`src/rtl/mux_arb_nx1.sv`:
```
// mux_arb_nx1: N-to-1 channel multiplexer with a single registered output
// entry. It supports fixed selection on sel, or round-robin arbitration
// from a rotating pointer. One word per cycle is possible when downstream
// accepts.
// Optional feature: define MUX_ARB_STALL_CNT_EN to add a saturating 16-bit
// stall_cnt output that counts cycles where out_valid is high and
// out_ready is low.
module mux_arb_nx1 #(
  parameter  int WIDTH = 32,
  parameter  int N     = 4,
  localparam int SELW  = $clog2(N)
) (
  input  logic               clk,
  input  logic               rst_n,
  input  logic [N*WIDTH-1:0] inp,
  input  logic [N-1:0]       inp_valid,
  output logic [N-1:0]       inp_ready,
  input  logic [SELW-1:0]    sel,
  input  logic               mode,
  output logic [WIDTH-1:0]   out,
  output logic               out_valid,
  input  logic               out_ready,
  output logic [SELW-1:0]    out_src
`ifdef MUX_ARB_STALL_CNT_EN
  ,
  output logic [15:0]        stall_cnt
`endif
);

  // Pad the channel vectors to a power of two. An out-of-range sel can then
  // index them safely; the padded lanes are never granted.
  localparam int PADN = 1 << SELW;
  localparam int PADW = PADN * WIDTH;

  logic [PADN-1:0]  valid_pad;
  logic [PADW-1:0]  inp_pad;
  logic [SELW-1:0]  ptr;
  logic [SELW-1:0]  cand;
  logic             cand_ok;
  logic             can_accept;
  logic             grant;
  logic [WIDTH-1:0] cand_data;

  assign valid_pad  = PADN'(inp_valid);
  assign inp_pad    = PADW'(inp);
  assign can_accept = !out_valid || out_ready;
  assign grant      = cand_ok && can_accept && valid_pad[cand];
  assign cand_data  = inp_pad[cand*WIDTH +: WIDTH];

  // Pick the candidate channel. Fixed mode uses sel as-is. Round-robin
  // mode takes the first valid channel at or after ptr, wrapping at N.
  always_comb begin
    int idx;
    idx     = 0;
    cand    = '0;
    cand_ok = 1'b0;
    if (!mode) begin
      cand    = sel;
      cand_ok = (int'(sel) < N);
    end else begin
      for (int k = 0; k < N; k++) begin
        idx = int'(ptr) + k;
        if (idx >= N) idx = idx - N;
        if (!cand_ok && valid_pad[idx[SELW-1:0]]) begin
          cand_ok = 1'b1;
          cand    = idx[SELW-1:0];
        end
      end
    end
  end

  // Only the candidate channel sees ready. In fixed mode, ready does not
  // depend on that channel's own valid. Ready is forced low during reset.
  always_comb begin
    inp_ready = '0;
    for (int i = 0; i < N; i++)
      inp_ready[i] = rst_n && cand_ok && can_accept && (cand == SELW'(i));
  end

  // Output entry and round-robin pointer. A grant overrides a drain in the
  // same cycle, so out_valid stays high.
  always_ff @(posedge clk or negedge rst_n) begin
    if (!rst_n) begin
      out       <= '0;
      out_src   <= '0;
      out_valid <= 1'b0;
      ptr       <= '0;
    end else begin
      if (grant) begin
        out       <= cand_data;
        out_src   <= cand;
        out_valid <= 1'b1;
        if (mode)
          ptr <= (cand == SELW'(N-1)) ? '0 : cand + SELW'(1);
      end else if (out_valid && out_ready) begin
        out_valid <= 1'b0;
      end
    end
  end

`ifdef MUX_ARB_STALL_CNT_EN
  // Count cycles where downstream blocks the held entry. The count
  // saturates at all-ones.
  always_ff @(posedge clk or negedge rst_n) begin
    if (!rst_n)
      stall_cnt <= '0;
    else if (out_valid && !out_ready && stall_cnt != 16'hFFFF)
      stall_cnt <= stall_cnt + 16'd1;
  end
`endif

endmodule

```
`config.mk`:
```
export PLATFORM = ihp-sg13g2
export DESIGN_NAME = mux_arb_nx1
export DESIGN_NICKNAME = d
export VERILOG_FILES = /design/src/rtl/mux_arb_nx1.sv
export SDC_FILE = /design/constraint.sdc
export NUM_CORES = 1
export LEC_CHECK = 0
export BUFFER_PORTS_ARGS = -buffer_cell sg13g2_buf_2
export CAP_MARGIN = 25
export CORE_MARGIN = 24
export CORE_UTILIZATION = 45
export DETAILED_ROUTE_END_ITERATION = 8
export PLACE_DENSITY = 0.87
export SYNTH_ARGS = -nofsm -noshare
export SYNTH_HDL_FRONTEND = slang
export SYNTH_SLANG_ARGS = --single-unit
```
`constraint.sdc`:
```
create_clock -name clk -period 1.8 [get_ports clk]
set_clock_uncertainty 0.1 [all_clocks]
set_input_delay 0.18 -clock clk [delete_from_list [all_inputs] [get_ports clk]]
set_output_delay 0.18 -clock clk [all_outputs]
set_load 0.1 [all_outputs]
```
==> results.md, run 1 <==
* Status: finished clean
* H-tree levels at 3
* Final Max Tran Viols at 0
* CTS Hold Bufs at 0
* Worst path slowest cell: buf_4
* Vias/cell at 5.90
* Diode count at 0
* Core box area at a little under 10000 µm²
* Simple-gate area share of the yosys netlist at under 10%
* Metal4 Wirelength at about 110 µm
* Tightest Pin Transition at between 0.3 and 0.4 ns
* I/O pin count at 177
* Mux share of post-synthesis cell area at 40.4%
* Netlist cell types at 31
* Largest net degree at the start of global routing at 9
* Finished Layout Cells at 387
* CTS Sinks at 37
* Max_slew headroom at around 86%
* CTS Root Cell: buf_4
* CP Capture Point: inp_ready[1]
* Synth area leaders: dfrbpq_1, mux4_1, mux2_1
* Average size of a mapped cell at roughly 25 µm²
* Reg2reg setup slack at 0.09 ns
* Vias in the first global route at 2495
* TAP cells at 0
* Global-route usage over all layers at under 10%
* Share of post-route cells with drive strength above 1 at 53.5%
* Crit path DAT at roughly 1.4 ns
* Final Hold Viols at 0
* Post-DRT Antenna Nets at 0
* RSZ-0062 raised after global routing: false
* Max-fanout violation count at 0
* XOR/XNOR Fraction of Synth Area at less than 1%
* Worst-Skew Late Latency at about 0.23 ns
* Initial DRC Count at 118
* Fin crit share at 95.4%
* WP buf/inv at 1
* Clock-pin slew on the worst setup and hold paths at 0.04 ns
* Die area at around 22000 µm²
* Drt pass-1 iters at 4
* Congestion Overflow GR at 0
* Wirelength, routed at 13.9 mm
* Pwr dens at slightly below 800 nW/µm²
* Critical R2R Launch: ptr[1]
* Area grow syn2layout at 41.0%
* Row Count at 26
* Reg2reg path depth at 8
* Wl on Metal2 at around 8 mm
* CTS tree: done
* Instance count on the critical path at 6
* Sequential-to-total area share from yosys stat at around two fifths
* Maximum vdd drop at roughly 7.2 mV
* GP Congestion at ~0.63
* Critical path capture point type: output pin
* Initial Utilization at between 40% and 50%
* Cell taking the most area after synthesis: dfrbpq_1
* Post-synthesis instance total at between 150 and 200
* CP Max Fanout at 6
* Min Tclk post-route at 1.72 ns
* Leakage at roughly 270 nW
* Post-Syn Area at roughly 4600 µm²
* Post-synth top area share at 39.7%
* Synth Warn # at 1
* Worst Path Required at 1.52 ns
* F_max at ~580 MHz
* Crit path cell chain: mux2_1 -> nor2b_2 -> nor4_1 -> nor2_1 -> nor3_1 -> buf_4
* Setup TNS at 0 ns
* Compound-cell area share of the yosys netlist at about 4.3%
* CTS buffer count at 9
* First-pass GRT wire length at a little under 20 mm
* Nets at about 520
* Largest family of logic cells by synthesized area: multiplexers
* CP peak stage delay at 0.23 ns
* Placed cells at 375
* Maximum clock path buffer count at 2
* CP top delay family: simple AND/OR/NAND/NOR gates
* Die Y-Extent at about 150 µm
* I/O Buffers at 176
* RR Endpoint: out[4]
* Critical path class: reg -> out
* Top FF cell, synth: dfrbpq_1
* Initial antenna violation count at 0
* DR DRC count at 0
* Worst Hold Class: in -> async
* Metal3 WL at 5.80 mm
* Via Count at ~2.3k
* Fillers at ~480
* Critical path origin: ptr[1]
* Drt wl/cell at 36.0 µm
* HPWL Detailed at approximately 12 mm
* Synthesized net count at between 300 and 400
* Yosys reg bits at 37
* Synth cell count leaders: dfrbpq_1, mux4_1, mux2_1
* Final Setup Violations at 0
* Most common cell in the netlist: dfrbpq_1
* Max Cap Violations at 0
* Critical Path Source Type: flip-flop
* DIE WIDTH at ~150 µm
[worst min-delay path by stage]
stage,startpoint,depth (start not counted),endpoint
finish,rst_n,1,out[7]
global route,rst_n,1,out[7]
CTS,rst_n,1,out[7]
detailed placement,out_src[1],1,out_src[1]
global placement,out_src[1],1,out_src[1]
floorplan,rst_n,0,out[0]
[timing repair]
action,4_1_cts,5_1_grt
setup buffers,0,0
resized for setup,1,3
hold endpoints to repair,0,0
setup endpoints to repair,1,6
[cell type report]
type	instances	area, µm²	area share, %
Sequential cell	37	1810	28.1
Clock inverter	3	16.3	0.254
Multi-Input combinational cell	132	2510	38.9
Clock buffer	9	131	2.03
Timing Repair Buffer	203	1960	30.4
Inverter	3	16.3	0.254
[registers in the layout, indices dropped and copies added, names as in the netlist]
register and flops:
out 32, out_src 2, ptr 2, out_valid 1
[per-stage QoR]
stage          hold WS, ns  util [%]  setup slack, ns  power (mW)  instance area, µm²
2_1_floorplan        0.177         -           -0.325        4.11                4580
3_3_place_gp         0.199      63.6            0.113        4.67                6270
3_5_place_dp         0.204      63.6           0.0437        4.72                6270
4_1_cts             0.0399      65.2           0.0537        5.12                6430
5_1_grt             0.0383      65.3           0.0122        5.29                6440
6_report            0.0537      65.3           0.0835        5.10                6440
[logic make-up after synthesis]
group / Yosys count
compound gates: 18
flops: 37
buf+inv: 17
xor+xnor: 1
mux: 66
simple gates: 47
[metal layers]
metal,GRT usage (%),vias up,part of all wire (%)
Metal1,-,1191,-
Metal2,22.9,1060,58
Metal3,12.5,34,42
Metal4,0,0,0.81
Metal5,0,-,0
[cell usage in the layout (no fill, tap or decap), types with 4 or more instances in the layout]
cell type / synthesis / routed
nand2b_1: 4 / 4
mux2_2: 4 / 4
mux2_1: 30 / 30
buf_1: 3 / 16
nor2_1: 8 / 8
buf_4: 1 / 12
buf_2: 1 / 178
nor2b_1: 4 / 4
mux4_1: 32 / 32
nand2_1: 9 / 8
dfrbpq_1: 37 / 37
inv_1: 3 / 6
a21o_1: 5 / 5
buf_8: 9 / 4
a21oi_1: 5 / 5
[report_power, final]
part / switching (mW) / total [mW] / internal, mW
sequential: 0.152 / 1.82 / 1.67
combinational: 1.91 / 2.90 / 0.988
clock: 0.194 / 0.382 / 0.188
total: 2.25 / 5.10 / 2.84
(Power assumes the default switching activity.)
==> run 2: changes to the inputs <==
==> config.mk (replaced) <==
export PLATFORM = ihp-sg13g2
export DESIGN_NAME = mux_arb_nx1
export DESIGN_NICKNAME = d
export VERILOG_FILES = /design/src/rtl/mux_arb_nx1.sv
export SDC_FILE = /design/constraint.sdc
export NUM_CORES = 1
export LEC_CHECK = 0
export CAP_MARGIN = 25
export CORE_MARGIN = 24
export CORE_UTILIZATION = 45
export DETAILED_ROUTE_END_ITERATION = 8
export DONT_BUFFER_PORTS = 1
export PLACE_DENSITY = 0.66
export SLEW_MARGIN = 20
export SYNTH_ARGS = -nofsm -noshare
export SYNTH_HDL_FRONTEND = slang
export SYNTH_SLANG_ARGS = --single-unit
==> results.md, run 2 (synthesis gave the netlist of run 1 again) <==
* HPWL Detailed at roughly 11 mm
* DIE WIDTH at around 150 µm
* CTS tree: done
* Fin crit share at between 90% and 100%
* Leakage at about 350 nW
* Global-route usage over all layers at 7.75%
* WP buf/inv at 3
* Regs by FF count: out (32), out_src (2), ptr (2)
* Max-fanout violation count at 0
* F_max at 590 MHz
* Wirelength, routed at around 13 mm
* Pwr dens at 973 nW/µm²
* Cell area after layout at roughly 4900 µm²
* I/O Buffers at 0
* Max Cap Violations at 0
* Vias/cell at 8.22
* Worst Hold Class: in -> reg
* Finished Layout Cells at 218
* Clock-pin slew on the worst setup and hold paths at 0.04 ns
* CTS Sinks at 37
* Area of the multi-input gates at 2510 µm²
* Drt pass-1 iters at 4
* Share of post-route cells with drive strength above 1 at 19.3%
* CTS buffer count at 9
* I/O pin count at around 180
* Diode count at 0
* Crit path DAT at about 1.4 ns
* Largest net degree at the start of global routing at 38
* Nets at 355
* DR DRC count at 0
* Worst path slowest cell: dfrbpq_2
* TAP cells at 0
* CP top delay family: simple AND/OR/NAND/NOR gates
* Final Max Tran Viols at 0
* Max_slew headroom at approximately four fifths
* Fillers at 516
* Leading cell type in the layout, fill and taps excluded: dfrbpq_1
* Final hold slack at roughly 0.024 ns
* Initial Utilization at about 46%
* Max reg flops at 32
* Status: finished clean
* Tightest Pin Transition at ~0.48 ns
* Die area at around 22000 µm²
* Total power at 4.76 mW
* Worst Path Required at between 1.5 and 2 ns
* Worst-Skew Late Latency at approximately 0.23 ns
* Die Y-Extent at approximately 150 µm
* Min Tclk post-route at 1.69 ns
* Critical path class: reg -> out
* Congestion Overflow GR at 0
* Critical path capture point type: output pin
* Final Setup Violations at 0
* First-pass GRT wire length at 17.1 mm
* Initial antenna violation count at 0
* Initial DRC Count at roughly 180
* Row Count at 26
* Post-DRT Antenna Nets at 0
* Core box area at between 9000 and 10000 µm²
* Pre-CTS setup slack at slightly above 0.05 ns
* CP peak stage delay at 0.22 ns
* H-tree levels at 3
* CTS Root Cell: buf_4
* Placement-stage cell area at between 4000 and 5000 µm²
* Final Hold Viols at 0
* Maximum vdd drop at 6.87 mV
* Critical Path Source Type: flip-flop
* Commonest non-fill, non-tap cells in the layout: dfrbpq_1, mux4_1, mux2_1
* Crit path cell chain: mux2_1 -> nor2b_2 -> or4_1 -> nand2_2 -> buf_4 -> buf_8 -> nor3_2 -> buf_8
* GP Congestion at between 0.6 and 0.7
* CP Max Fanout at 8
* Vias in the first global route at roughly 1.8k
* Via Count at approximately 1.8k
* Largest reg by FF count: out
* Storage cell area at approximately 1800 µm²
* Drt wl/cell at around 60 µm
* PnR worst setup slack at ~0.11 ns
* Crit-path most repeated cell: buf_8
* Maximum clock path buffer count at 2
* Area grow syn2layout at 7.23%
* Placed cells at around 200
[run 2: cell types whose count changed in the layout (fill, tap and decap cells not counted), moves of 2 or more]
| cell | before | now |
|---|---|---|
| buf_2 | 178 | 7 |
| dfrbpq_1 | 37 | 35 |
| buf_1 | 16 | 14 |
| buf_16 | 2 | 0 |
| dfrbpq_2 | 0 | 2 |
| buf_4 | 12 | 15 |
| buf_8 | 4 | 6 |
[run 2: final timing paths]
check	startpoint	to	slack (ns)	cells past startpoint
setup / recovery	ptr[1]	inp_ready[2]	0.11	8
hold / removal	out_ready	out_valid	0.02	2
setup reg to reg	ptr[1]	out[14]	0.11	9
hold reg to reg	ptr[1]	ptr[1]	0.24	2
max in group asynchronous	rst_n	out[8]	0.70	3
min in group asynchronous	rst_n	out[5]	0.54	2
[run 2: routing by layer]
metal	up-vias	wire length (µm)	GRT usage [%]
Metal1	858	-	-
Metal2	870	6700	19.1
Metal3	63	5980	12.3
Metal4	0	422	0.358
Metal5	-	0	0
[run 2: area by class of cell]
type	instances	share of cell area [%]
flip-flops and latches	37	37.1
clock buffers	9	2.67
clock inverters	3	0.333
repair buffers	34	8.37
inverters	3	0.333
multi-input cells	132	51.2
[run 2: timing repair]
| item | 4_1_cts | 5_1_grt |
|---|---|---|
| pin swaps | 1 | 4 |
| cloned | 0 | 0 |
| endpoints found under the hold margin | 37 | 0 |
| setup buffers | 0 | 3 |
| hold buffers | 1 | 0 |
| resized for setup | 3 | 10 |
| endpoints found under the setup margin | 1 | 32 |
[run 2: through the flow]
step / util [%] / TNS [ns]
finish: 49.7 / 0
global route: 49.7 / -0.00878
CTS: 48.6 / 0
detailed placement: 46.8 / 0
global placement: 46.8 / 0
floorplan: - / -0.650
[run 2: power by group]
group | internal, mW | switching (mW)
Combinational | 0.727 | 0.495
Clock | 0.188 | 0.196
Sequential | 1.67 | 1.49
Total | 2.59 | 2.18
==> run 3: changes to the inputs <==
--- a/config.mk
+++ b/config.mk
@@ -7,10 +7,10 @@
 export LEC_CHECK = 0
 export CAP_MARGIN = 25
 export CORE_MARGIN = 24
-export CORE_UTILIZATION = 45
+export CORE_UTILIZATION = 63
 export DETAILED_ROUTE_END_ITERATION = 8
 export DONT_BUFFER_PORTS = 1
-export PLACE_DENSITY = 0.66
+export PLACE_DENSITY = 0.86
 export SLEW_MARGIN = 20
 export SYNTH_ARGS = -nofsm -noshare
 export SYNTH_HDL_FRONTEND = slang
==> constraint.sdc (replaced) <==
create_clock -name clk -period 1.8 [get_ports clk]
set_clock_uncertainty 0.1 [all_clocks]
set_input_delay 0.36 -clock clk [delete_from_list [all_inputs] [get_ports clk]]
set_output_delay 0.36 -clock clk [all_outputs]
set_load 0.1 [all_outputs]
==> results.md, run 3 (synthesis gave the netlist of run 1 again) <==
* Tightest Pin Transition at between 0.4 and 0.5 ns
* Worst-Skew Late Latency at about 0.23 ns
* Reg2reg setup slack at ~0.016 ns
* Critical path origin: ptr[1]
* First-pass GRT wire length at 17.4 mm
* RR Endpoint: out[17]
* Worst path slowest cell: a221oi_1
* Crit-path most repeated cell: buf_2
* Placed cells at around 190
* Critical Path Source Type: flip-flop
* Initial Utilization at between 60% and 70%
* Nets at between 300 and 400
* Maximum vdd drop at 7.84 mV
* Storage cell area at between 1500 and 2000 µm²
* Reg2reg path depth at 10
* Regs by FF count: out (32), out_src (2), ptr (2)
* Fillers at 242
* Final Max Tran Viols at 0
* CP Max Fanout at 8
* Commonest non-fill, non-tap cells in the layout: dfrbpq_1, mux4_1, mux2_1
* CTS Hold Bufs at 0
* Core box area at between 6000 and 7000 µm²
* Leading cell type in the layout, fill and taps excluded: dfrbpq_1
* Status: finished clean
* Largest reg by FF count: out
* Wirelength, routed at between 10 and 15 mm
* Critical path class: reg -> reg
* Largest net degree at the start of global routing at 39
* DR DRC count at 0
* Finished Layout Cells at between 200 and 250
* Pre-CTS setup slack at -0.0115 ns
* Crit path DAT at 1.78 ns
* CP Capture Point: out[17]
* Critical R2R Launch: ptr[1]
* CTS tree: done
* GP Congestion at approximately 0.66
* Global-route usage over all layers at 9.66%
* Initial DRC Count at 187
* Max_slew headroom at between 80% and 90%
* Area of the multi-input gates at around 2500 µm²
* PnR worst setup slack at ~0.016 ns
* Fin crit share at between 90 and 100%
* Clock-pin slew on the worst setup and hold paths at about 0.050 ns
* Instance count on the critical path at 10
* Post-DRT Antenna Nets at 0
* Total power at 4.85 mW
* CP top delay family: compound AO/OA/AOI/OAI gates
* Max-fanout violation count at 0
* CP peak stage delay at 0.23 ns
* H-tree levels at 3
* Min Tclk post-route at between 1.5 and 2 ns
* Initial antenna violation count at 0
* Drt pass-1 iters at 4
* Final Hold Viols at 0
* Via Count at around 1.9k
* Pwr dens at 966 nW/µm²
* Worst Path Required at roughly 1.8 ns
* DIE WIDTH at between 100 and 150 µm
* Share of post-route cells with drive strength above 1 at between 20% and 30%
* I/O pin count at around 180
* HPWL Detailed at 10.9 mm
* Setup TNS at 0 ns
* Row Count at 21
* Vias in the first global route at 1911
* Diode count at 0
* Max reg flops at 32
* Crit path cell chain: buf_2 -> nand2_2 -> a21oi_2 -> or4_1 -> buf_2 -> a221oi_1 -> a22oi_1 -> buf_2 -> buf_8 -> mux2_1
* Vias/cell at 8.34
* Maximum clock path buffer count at 2
* I/O Buffers at 0
* TAP cells at 0
* F_max at 560 MHz
* CTS buffer count at 9
* CTS Sinks at 37
* WP buf/inv at 4
* Congestion Overflow GR at 0
* CTS Root Cell: buf_4
* Die area at around 18000 µm²
* Final Setup Violations at 0
* Max Cap Violations at 0
* Drt wl/cell at 58.7 µm
* Critical path capture point type: flip-flop
* Placement-stage cell area at ~4700 µm²
* Leakage at roughly 150 nW
* Area grow syn2layout at 10.0%
* Die Y-Extent at around 130 µm
* Worst Hold Class: in -> async
* Cell area after layout at ~5000 µm²
* RSZ-0062 raised after global routing: true
[run 3: report_power, final]
| part | total [mW] | internal [mW] | switching, mW |
|---|---|---|---|
| clock network | 0.394 | 0.188 | 0.205 |
| registers | 3.20 | 1.67 | 1.53 |
| logic | 1.25 | 0.775 | 0.479 |
[run 3: worst min path at each step]
stage / endpoint / slack [ns]
6_report: out[10] / 0.13
5_1_grt: out[10] / 0.11
4_1_cts: out[10] / 0.14
3_5_place_dp: ptr[1] / 0.26
3_3_place_gp: ptr[1] / 0.24
2_1_floorplan: ptr[0] / 0.23
[run 3: final cells by class]
type / instances / share of cell area [%]
repair buffers: 39 / 9.90
flip-flops and latches: 37 / 36.2
clock buffers: 9 / 2.60
multi-input cells: 132 / 50.7
inverters: 3 / 0.325
clock inverters: 3 / 0.325
[run 3: worst register-to-register path, stage by stage (launching register included)]
cell      delay, ns
dfrbpq_2       0.21
buf_2          0.10
nand2_2        0.05
a21oi_2        0.08
or4_1          0.22
buf_2          0.10
a221oi_1       0.23
a22oi_1        0.18
buf_2          0.14
buf_8          0.10
mux2_1         0.14
[run 3: repair_timing]
action	CTS	global route
resized for setup	5	15
pin swaps	2	9
endpoints found under the setup margin	4	31
setup buffers	1	17
hold endpoints to repair	0	0
[run 3: routing by layer]
layer   routed length (µm)  track usage [%]  vias to the layer above
Metal5                   0                0                        -
Metal4                 428            0.338                        0
Metal3                5610             14.5                       81
Metal2                7050             25.0                      920
Metal1                   -                -                      859
[run 3: metrics by stage]
stage / hold WS, ns / util (%)
2_1_floorplan: 0.228 / -
3_3_place_gp: 0.238 / 69.1
3_5_place_dp: 0.255 / 69.1
4_1_cts: 0.136 / 71.7
5_1_grt: 0.113 / 74.5
6_report: 0.133 / 74.5
